<file path="config.mk">
export PLATFORM = asap7
export DESIGN_NAME = forest_loader
export DESIGN_NICKNAME = d
export VERILOG_FILES = /design/src/rtl/forest_loader.sv
export SDC_FILE = /design/constraint.sdc
export NUM_CORES = 1
export LEC_CHECK = 0
export BUFFER_PORTS_ARGS = -buffer_cell BUFx2_ASAP7_75t_R
export CORE_MARGIN = 1.2
export CORE_UTILIZATION = 52
export CORNER = BC
export CTS_BUF_LIST = BUFx8_ASAP7_75t_R
export CTS_CLUSTER_DIAMETER = 8
export CTS_CLUSTER_SIZE = 25
export DETAILED_ROUTE_END_ITERATION = 8
export GPL_ROUTABILITY_DRIVEN = 1
export PLACE_DENSITY = 0.8
export SLEW_MARGIN = 5
export SYNTH_ARGS = -nofsm -noshare
export SYNTH_HDL_FRONTEND = slang
export SYNTH_SLANG_ARGS = --single-unit
</file>
<file path="constraint.sdc">
# times in ps, capacitances in fF
create_clock -name clk -period 740 [get_ports clk]
set_input_delay 37 -clock clk [delete_from_list [all_inputs] [get_ports clk]]
set_output_delay 37 -clock clk [all_outputs]
set_load 1 [all_outputs]
</file>
<file path="src/rtl/forest_loader.sv">
// forest_loader
// Stream-side driver for the random-forest engine. It takes one job from the
// cfg_* request, pulls 64-bit words from the in_* stream and steers them to the
// engine. Tree words go to the load_trees port (tree-major order). Feature-pair
// words go to the load_features port (N_FEATURE/2 words per sample). Then it
// pulses a run with start/done and returns each prediction on the out_* stream.
//
// Ports:
//   clk, rst                    clock, async active-high reset
//   cfg_valid/cfg_ready         job request (load_model flag, sample count)
//   in_valid/in_ready/in_data   64-bit input word stream
//   load_trees/n_tree/n_node/tree_nodes       tree write port
//   load_features/n_feature/features2         feature-pair write port
//   start/done/prediction       engine run handshake
//   out_valid/out_ready/out_data  prediction stream
//   job_done                    one-cycle pulse at end of job
//   timeout_err                 sticky watchdog flag (FOREST_LOADER_TIMEOUT_EN only)
//
// Build option: define FOREST_LOADER_TIMEOUT_EN to add the RUN watchdog.
module forest_loader #(
    parameter int N_TREES          = 16,
    parameter int N_NODE_AND_LEAFS = 256,
    parameter int N_FEATURE        = 32,
    parameter int TIMEOUT_CYCLES   = 4096
) (
    input  logic                                clk,
    input  logic                                rst,
    input  logic                                cfg_valid,
    input  logic                                cfg_load_model,
    input  logic [15:0]                         cfg_n_samples,
    output logic                                cfg_ready,
    input  logic                                in_valid,
    output logic                                in_ready,
    input  logic [63:0]                         in_data,
    output logic                                load_trees,
    output logic [$clog2(N_TREES)-1:0]          n_tree,
    output logic [$clog2(N_NODE_AND_LEAFS)-1:0] n_node,
    output logic [63:0]                         tree_nodes,
    output logic                                load_features,
    output logic [31:0]                         n_feature,
    output logic [63:0]                         features2,
    output logic                                start,
    input  logic                                done,
    input  logic signed [31:0]                  prediction,
    output logic                                out_valid,
    input  logic                                out_ready,
    output logic [31:0]                         out_data,
    output logic                                job_done
`ifdef FOREST_LOADER_TIMEOUT_EN
    ,
    output logic                                timeout_err
`endif
);

    localparam int TW = $clog2(N_TREES);
    localparam int NW = $clog2(N_NODE_AND_LEAFS);
    localparam logic [TW-1:0] LAST_TREE = TW'(N_TREES - 1);
    localparam logic [NW-1:0] LAST_NODE = NW'(N_NODE_AND_LEAFS - 1);
    localparam logic [31:0]   LAST_FEAT = 32'(N_FEATURE - 2);

    typedef enum logic [2:0] {IDLE, LOAD_TREES, LOAD_FEAT, RUN, EMIT, FINISH} state_t;

    state_t        state;
    logic [15:0]   n_samples_q;
    logic [15:0]   sample_cnt;
    logic [TW-1:0] tree_cnt;
    logic [NW-1:0] node_cnt;
    logic [31:0]   feat_idx;
    logic          done_low_seen;   // done seen low since start rose
`ifdef FOREST_LOADER_TIMEOUT_EN
    localparam int TOW = $clog2(TIMEOUT_CYCLES + 1);
    logic [TOW-1:0] to_cnt;
`endif

    always_ff @(posedge clk or posedge rst) begin
        if (rst) begin
            state         <= IDLE;
            n_samples_q   <= '0;
            sample_cnt    <= '0;
            tree_cnt      <= '0;
            node_cnt      <= '0;
            feat_idx      <= '0;
            done_low_seen <= 1'b0;
            cfg_ready     <= 1'b1;
            in_ready      <= 1'b0;
            load_trees    <= 1'b0;
            n_tree        <= '0;
            n_node        <= '0;
            tree_nodes    <= '0;
            load_features <= 1'b0;
            n_feature     <= '0;
            features2     <= '0;
            start         <= 1'b0;
            out_valid     <= 1'b0;
            out_data      <= '0;
            job_done      <= 1'b0;
`ifdef FOREST_LOADER_TIMEOUT_EN
            to_cnt        <= '0;
            timeout_err   <= 1'b0;
`endif
        end else begin
            load_trees    <= 1'b0;
            load_features <= 1'b0;
            job_done      <= 1'b0;
            case (state)
                IDLE: begin
                    if (cfg_valid) begin
                        n_samples_q <= cfg_n_samples;
                        sample_cnt  <= '0;
                        tree_cnt    <= '0;
                        node_cnt    <= '0;
                        feat_idx    <= '0;
                        cfg_ready   <= 1'b0;
`ifdef FOREST_LOADER_TIMEOUT_EN
                        timeout_err <= 1'b0;
`endif
                        if (cfg_load_model) begin
                            state    <= LOAD_TREES;
                            in_ready <= 1'b1;
                        end else if (cfg_n_samples != 16'd0) begin
                            state    <= LOAD_FEAT;
                            in_ready <= 1'b1;
                        end else begin
                            state    <= FINISH;
                            job_done <= 1'b1;
                        end
                    end
                end
                LOAD_TREES: begin
                    if (in_valid && in_ready) begin
                        load_trees <= 1'b1;
                        tree_nodes <= in_data;
                        n_tree     <= tree_cnt;
                        n_node     <= node_cnt;
                        if (node_cnt == LAST_NODE) begin
                            node_cnt <= '0;
                            if (tree_cnt == LAST_TREE) begin
                                tree_cnt <= '0;
                                if (n_samples_q == 16'd0) begin
                                    state    <= FINISH;
                                    in_ready <= 1'b0;
                                    job_done <= 1'b1;
                                end else begin
                                    state    <= LOAD_FEAT;
                                end
                            end else begin
                                tree_cnt <= tree_cnt + 1'b1;
                            end
                        end else begin
                            node_cnt <= node_cnt + 1'b1;
                        end
                    end
                end
                LOAD_FEAT: begin
                    if (in_valid && in_ready) begin
                        load_features <= 1'b1;
                        features2     <= in_data;
                        n_feature     <= feat_idx;
                        if (feat_idx == LAST_FEAT) begin
                            feat_idx <= '0;
                            in_ready <= 1'b0;
                            state    <= RUN;
                        end else begin
                            feat_idx <= feat_idx + 32'd2;
                        end
                    end
                end
                RUN: begin
                    // First RUN cycle only raises start, so it lands one cycle
                    // after the last feature write pulse.
                    if (!start) begin
                        start         <= 1'b1;
                        done_low_seen <= 1'b0;
`ifdef FOREST_LOADER_TIMEOUT_EN
                        to_cnt        <= '0;
`endif
                    end else begin
                        if (!done)
                            done_low_seen <= 1'b1;
                        if (done && done_low_seen) begin
                            out_data  <= prediction;
                            start     <= 1'b0;
                            out_valid <= 1'b1;
                            state     <= EMIT;
                        end
`ifdef FOREST_LOADER_TIMEOUT_EN
                        else if (to_cnt == TOW'(TIMEOUT_CYCLES - 1)) begin
                            out_data    <= 32'h8000_0000;
                            timeout_err <= 1'b1;
                            start       <= 1'b0;
                            out_valid   <= 1'b1;
                            state       <= EMIT;
                        end else begin
                            to_cnt <= to_cnt + 1'b1;
                        end
`endif
                    end
                end
                EMIT: begin
                    if (out_ready) begin
                        out_valid  <= 1'b0;
                        sample_cnt <= sample_cnt + 16'd1;
                        if (sample_cnt + 16'd1 == n_samples_q) begin
                            state    <= FINISH;
                            job_done <= 1'b1;
                        end else begin
                            state    <= LOAD_FEAT;
                            in_ready <= 1'b1;
                        end
                    end
                end
                FINISH: begin
                    state     <= IDLE;
                    cfg_ready <= 1'b1;
                end
                default: state <= IDLE;
            endcase
        end
    end

endmodule

</file>
### Yosys cells after proc, flatten, opt, wreduce, memory -nomap -nowiden

Cells that the tools add are included.

| storage, ports and cells | value |
|---|---|
| word-level logic and storage cells | 135 |
| bits in registers | 291 |
| output and inout bits | 211 |

| operators by class | value |
|---|---|
| reduce and logical (&&, ||, !) cells | 24 |
| eq/ne operators | 22 |
| $add $sub $neg | 4 |
| multiplexer cells | 65 |

Operators with widths:

| operator | count |
|---|---|
| $mux 32 | 3 |
| $pmux 32 s2 | 1 |
| $mux 3 | 13 |
| $add 32x2->32 const B | 1 |
| $eq 32x5->1 const B | 1 |
| $mux 16 | 2 |
| $pmux 16 s2 | 1 |
| $mux 1 | 31 |
| $mux 8 | 3 |
| $ne 2x2->1 const B | 12 |
| $add 16x1->16 const B | 1 |
| $eq 16x16->1 | 1 |
| $logic_not 16->1 | 1 |
| $mux 4 | 4 |
| $pmux 8 s2 | 1 |
| $reduce_bool 16->1 | 1 |
| $pmux 3 s5 | 1 |
| $reduce_and 3->1 | 4 |
| $reduce_and 11->1 | 1 |
| $reduce_and 2->1 | 5 |
| $reduce_bool 2->1 | 5 |
| $reduce_and 9->1 | 1 |
| $add 8x1->8 const B | 1 |
| $eq 8x8->1 const B | 1 |
| other kinds (14) | 19 |

### Longest topological paths before layout

Gate-level depths: netlist (run 1).

| logic depth | value |
|---|---|
| word-level depth | 6 |
| gate-level depth with buffers | 10 |

### Worst setup path before layout (run 1)

No wires, ideal clock.

| timing path | value |
|---|---|
| path type | register to register |
| start point | register feat_idx[13] |
| end point | register feat_idx[29] |
| required time | 725.2 ps |
| library setup time | 14.8 ps |
| arrival | 267.8 ps |
| setup slack | 457.4 ps |
| cell stages (with the launch flop) | 10 |
| clock period less this slack | 282.6 ps |
| cells stage by stage | DFFASRHQNx1 -> OR4x1 -> OR4x1 -> OR4x1 -> BUFx6f -> OR4x1 -> BUFx6f -> OR4x1 -> NAND2x1 -> OA211x2 |

| between the ends | value |
|---|---|
| word-level cells in the longest chain between the ends | 4 |
| elaborated cells on any way between the ends | 5 |
| classes of those cells | 1 x add/sub; 1 x eq/ne; 3 x mux |

RTL lines:

| what | line | text |
|---|---|---|
| start, declared | 68 | `logic [31:0] feat_idx;` |
| start signal, assigned | 164 | `feat_idx <= feat_idx + 32'd2;` |
| $add 32x2->32 or $eq 32x5->1 (tied branches) | 164, 159 |  |
| $mux 32 (*) | 159 | `if (feat_idx == LAST_FEAT) begin` |
| $mux 32 (*) | 155 | `if (in_valid && in_ready) begin` |
| $pmux 32 s2 (*) | 105 | `case (state)` |

Mark *: on every way between the ends. The rest lies on a longest branch, timed or not. The select of a mux whose other input is x is not followed.
A chain may end at the register's enable or synchronous reset.

### Worst setup path in the final report (run 1)

| timing path | value |
|---|---|
| start point | register state[0] |
| end point | register node_cnt[1] |

| between the ends | value |
|---|---|
| word-level cells in the longest chain between the ends | 3 |
| elaborated cells on any way between the ends | 7 |
| classes of those cells | 3 x eq/ne; 1 x mux; 3 x reduce/logical |

RTL lines:

| what | line | text |
|---|---|---|
| start, declared | 63 | `state_t state;` |
| start signal, assigned | 77 | `state <= IDLE;` |
| start signal, assigned | 118 | `state <= LOAD_TREES;` |
| start signal, assigned | 121 | `state <= LOAD_FEAT;` |
| $eq 3x1->1 or $logic_not 3->1 (tied branches) | 105 |  |
| $ne 2x2->1 (no line) or $reduce_bool 2->1 (tied branches) | - |  |
| $reduce_and 3->1 (no line) | - |  |
| end signal, assigned | 150 | `node_cnt <= node_cnt + 1'b1;` |
| end, declared | 67 | `logic [NW-1:0] node_cnt;` |

Parallel ways exist; a longest one is shown, timed or not.

==> impl_metrics.yaml, run 1 <==
logic_synthesis:
  ys_seq_elements: 289
  synthCells: 1404
  synthesis.area_um2: 205
  yosys_warnings: 1
  yosysSeqAreaShare_pct: 53.3
  synthDistinctLibCells: 40
  synthFlopType: "DFFASRHQNx1"
  synthArstFlopShare_pct: 100
  syn_avg_cell_area_um2: 0.146
global_route:
  grt_start_max_net_pins: 108
  first_global_vias: 14761
  grt_overflow: 0
  busiest_layer: "M2"
  use_m3_pct: 24.3
  grt.total_usage_pct: 11.6
  grt_pass1_wl_mm: 7.74
  use_m2_pct: 26.5
  m4_usage_pct: 2.87
place:
  dp_hpwl_mm: 3.33
  port_buffers: 328
  dpl_cell_area_um2: 240
  gp_congestion: 0.572
  dp_slack_ps: 203
  place_inst: 2081
detailed_routing:
  routed_wl_mm: 4.94
  wl_m3_mm: 2.50
  drt_iter0_markers: 498
  wl_m2_mm: 1.64
  drcViolationCount: 0
  ant_nets: 0
  num_vias: 16180
  dr.pass1.iters: 4
  wire_per_inst_um: 2.11
  vias_per_cell: 6.92
  route.m4.wl_um: 596
die:
  die_area_um2: 496
  start_util_pct: 52.6
  num_rows: 73
  fp.dieW_um: 22.3
  ios: 330
  die_y_um: 22.3
  core_um2: 391
timing:
  hold_violations: 0
  slew_headroom_pct: 12.8
  max_freq_mhz: 1700
  period_minus_slack_ps: 588
  hold_slack_ps: 3.71
  post-route-period-util_pct: 79.5
  tightest_slew_ps: 279
  fin_ws_ps: 152
  rsz0062_at_grt: "false"
  setup_viol: 0
  setup_tns_ps: 0
  drv_slew: 0
  clock-skew-final_ps: 7.23
clock_network:
  cts_setup_buffers: 0
  clk_pin_slew_worst_paths_ps: 19
  htreeDepth: 1
  cts_resized: 0
  hold_buffers: 223
  cts-buffers-inserted: 18
  clk_latency_ps: 66
  cts_tree: "built"
  ctsLongestPathBuffers: 3
  cts_root_buf: "BUFx8"
  clock_sinks: 289
cells_and_area:
  nets: 2298
  postLayoutCellArea_um2: 262
  synthToLayoutAreaGrowth_pct: 27.8
  diodes: 0
  final_util_pct: 67.2
  stdcell_count: 2337
  drive_above_1_share_pct: 41.9
  n_fill_cell: 1812
power:
  p_leak_nw: 121
  ir_drop_v: 0.00340
  finalPower_mw: 2.96
  p_per_area_nw_per_um2: 11300
run_status:
  status: "completed"
run:
  drv_cap: 0
worst_setup_path:
  worstSetupPathType: "flop to flop"
  worstPathRequired_ps: 788
  startpoint_type: "flop"
  arrival_ps: 637
  cp-end-kind: "flop"
  r2r_slack_ps: 152
  path_max_fanout: 78
worst_hold_path:
  hold_path.class: "input pin to flop"
[per-layer routing]
layer	part of all wire, %	vias up
M5	4.2	2
M1	-	5840
M6	0	0
M2	33	8846
M4	12	223
M3	51	1269
M7	0	-
[state kept, by name, summed over array words and instances (netlist names), 4 cells and up]
signal	flops
features2	64
tree_nodes	64
out_data	32
feat_idx	31
n_feature	31
n_samples_q	16
sample_cnt	16
n_node	8
node_cnt	8
n_tree	4
tree_cnt	4
[cell families after synthesis]
kind of cell              after synthesis  share of synthesized area (%)
DFF                                   289                           53.3
AOI/OAI and AO/OA                     469                           23.0
buffers and inverters                 335                           8.60
and+or+nand+nor                       281                           12.8
xor gates and xnor gates               28                           2.19
other                                   2                         0.0426
[final timing paths]
path,endpoint,depth (start not counted),from
setup reg to reg,node_cnt[1],7,state[0]
min in group asynchronous,tree_nodes[35],4,rst
hold reg to reg,out_valid,1,out_valid
max in group asynchronous,cfg_ready,5,rst
hold / removal,job_done,3,cfg_valid
setup / recovery,node_cnt[1],7,state[0]
[cell usage in the layout, fill, tap and decap left out, types with 9 or more instances in the layout]
| master | n |
|---|---|
| AND2x2 | 19 |
| AND3x1 | 31 |
| TIEHIx1 | 289 |
| NOR2x1 | 9 |
| OR4x1 | 22 |
| AO21x1 | 167 |
| DFFASRHQNx1 | 289 |
| XNOR2x2 | 17 |
| BUFx8 | 21 |
| INVx1 | 243 |
| OR2x2 | 16 |
| AND4x1 | 11 |
| OAI21x1 | 29 |
| OR3x1 | 32 |
| OA21x2 | 238 |
| BUFx2 | 552 |
| XOR2x2 | 11 |
| NAND2x1 | 109 |
[synthesized netlist by cell type (5+ instances only)]
cell         count  share of area, %
DFFASRHQNx1    289                53
INVx1          244               5.2
OA21x2         238                12
AO21x1         167               7.1
NAND2x1        111               4.7
BUFx2           84               3.0
AND3x1          32               1.4
OR3x1           32               1.4
OAI21x1         29               1.6
OR4x1           22               1.1
AND2x2          19              0.81
XNOR2x2         17               1.3
OR2x2           16              0.68
AND4x1          11              0.55
XOR2x2          11              0.86
NOR2x1          10              0.43
AO32x1           7              0.40
OA211x2          7              0.40
OR5x1            6              0.34
OAI22x1          5              0.35
[where the power goes]
group	total, mW	switching [mW]	internal (mW)
logic	1.46	0.657	0.799
clock network	0.354	0.211	0.143
registers	1.15	0.182	0.972
total	2.96	1.05	1.91
[cell type report]
class,instances,area (µm²),share of cell area (%)
clock buffer,21,3.67,1.40
clock inverter,11,2.42,0.922
inverter,244,10.7,4.09
multi-input combinational,778,78.3,29.8
sequential,289,110,41.7
tap,146,4.26,1.62
tie,290,12.7,4.83
timing repair buffer,558,40.9,15.6
[worst max-delay path: stages, from the launching register on]
cell and delay [ps]:
DFFASRHQNx1 73, INVx1 37, AND3x2 101, NAND2x2 113
INVx1 123, NAND2x1 26, AO21x1 24, OAI21x1 6
No activity file was read; power rests on OpenSTA's default activity.
==> run 2, diff against run 1 <==
- CORE_UTILIZATION: 52 -> 55
- PLACE_DENSITY: 0.8 -> 0.81
- clock period: 740 -> 600 ps (I/O delays scaled with it)
==> run 2 against run 1 <==
  * Die area down 4.9%
  * Final cell count up 0.56%
  * Register-to-register slack better by 120 ps
  * Fmax up 78%
  * Non-clock buffer count up 18
  * Worst hold slack worse by 1.2 ps
  * Combinational power up 23%
  * Clock skew down 0.25 ps
==> impl_metrics.yaml, run 2 (synthesis results as in run 1) <==
cells_and_area:
  final_cell_mix: "BUFx2, DFFASRHQNx1, TIEHIx1"
  nets: 2316
  postLayoutCellArea_um2: 263
  final_util_pct: 71.2
  stdcell_count: 2350
  diodes: 0
  reg_top3: "features2: 64 flops, tree_nodes: 64 flops, out_data: 32 flops"
  drive_above_1_share_pct: 42.4
  synthToLayoutAreaGrowth_pct: 28.1
  final_common_cell: "BUFx2"
clock_network:
  hold_buffers: 228
  cts_resized: 0
  cts_root_buf: "BUFx8"
  cts-buffers-inserted: 18
  cts_setup_buffers: 0
  clk_latency_ps: 66
  ctsLongestPathBuffers: 3
  cts_tree: "built"
  clock_sinks: 289
  clk_pin_slew_worst_paths_ps: 20
  htreeDepth: 1
timing:
  setup_viol: 0
  rsz0062_at_grt: "false"
  max_freq_mhz: 3030
  hold_violations: 0
  period_minus_slack_ps: 330
  drv_slew: 0
  clock-skew-final_ps: 6.98
  post-route-period-util_pct: 55.0
  tightest_slew_ps: 249
  slew_headroom_pct: 22.1
  setup_tns_ps: 0
global_route:
  grt.total_usage_pct: 12.2
  grt_overflow: 0
  grt_start_max_net_pins: 115
  grt_pass1_wl_mm: 7.73
  first_global_vias: 14735
die:
  ios: 330
  die_y_um: 21.7
  start_util_pct: 55.6
  fp.dieW_um: 21.7
  die_area_um2: 472
  num_rows: 71
  core_um2: 370
worst_setup_path:
  cp-end-kind: "flop"
  arrival_ps: 380
  timing.rr.end: "out_data[17]"
  startpoint_type: "flop"
  rr_worst_depth: 6
  cp-startpoint: "state[2]"
  endpoint: "out_data[17]"
  worstSetupPathType: "flop to flop"
  worstPathRequired_ps: 650
  path_max_fanout: 66
  r2r_slack_ps: 270
  reg2reg_from: "state[2]"
place:
  dpl_cell_area_um2: 240
  port_buffers: 328
  place_inst: 2080
  dp_hpwl_mm: 3.32
  gp_congestion: 0.570
detailed_routing:
  num_vias: 16057
  vias_per_cell: 6.83
  drt_iter0_markers: 363
  wire_per_inst_um: 2.10
  dr.pass1.iters: 4
  routed_wl_mm: 4.94
  ant_nets: 0
  drcViolationCount: 0
worst_hold_path:
  holdPathStages: 4
  hold_path.class: "input pin to flop"
run:
  drv_cap: 0
power:
  p_leak_nw: 122
  p_per_area_nw_per_um2: 13900
  finalPower_mw: 3.66
  ir_drop_v: 0.00450
run_status:
  status: "completed"
==> run 2: stage by stage <==
| stage | setup slack, ps | hold WS [ps] |
|---|---|---|
| 5_1_grt | 263 | -1.08 |
| 4_1_cts | 265 | 0.0129 |
| 6_report | 270 | 2.53 |
| 3_3_place_gp | 272 | 38.3 |
| 2_1_floorplan | 193 | 34.9 |
| 3_5_place_dp | 270 | 38.9 |
==> run 2: area by class of cell <==
type                       count  area (µm²)
fill                        1753         106
tie                          290        12.7
multi-input combinational    778        78.3
clock inverter                10        1.95
sequential                   289         110
tap                          142        4.14
timing repair buffer         576        42.2
inverter                     244        10.7
clock buffer                  21        3.67
==> run 2: worst min path at each step <==
stage,slack [ps],endpoint,from
global placement,38,out_valid,out_valid
detailed placement,39,out_valid,out_valid
global route,-1,out_data[15],prediction[15]
CTS,0.01,out_data[16],prediction[16]
finish,3,features2[57],in_data[57]
floorplan,35,features2[0],in_data[0]
==> run 2: critical path, cell delays in order, from the launching register on <==
cell and delay [ps]:
DFFASRHQNx1 74, INVx1 30, OR3x1 34, OR2x2 77, NAND2x1 32, OA21x2 19, BUFx2 14
==> run 2: layer usage <==
layer	GRT usage (%)	wire length [µm]	vias to the layer above
M6	0	2	0
M2	27.8	1630	8718
M4	3.19	600	223
M3	25.8	2520	1239
M7	0	0	-
M5	2.68	188	2
M1	-	-	5875
==> run 2: power breakdown <==
part / leakage [nW] / switching [mW] / internal [mW] / total (mW)
Combinational: 84.0 / 0.812 / 0.990 / 1.80
Sequential: 34.0 / 0.224 / 1.20 / 1.42
Clock: 4.20 / 0.258 / 0.176 / 0.434
Total: 122 / 1.29 / 2.36 / 3.66
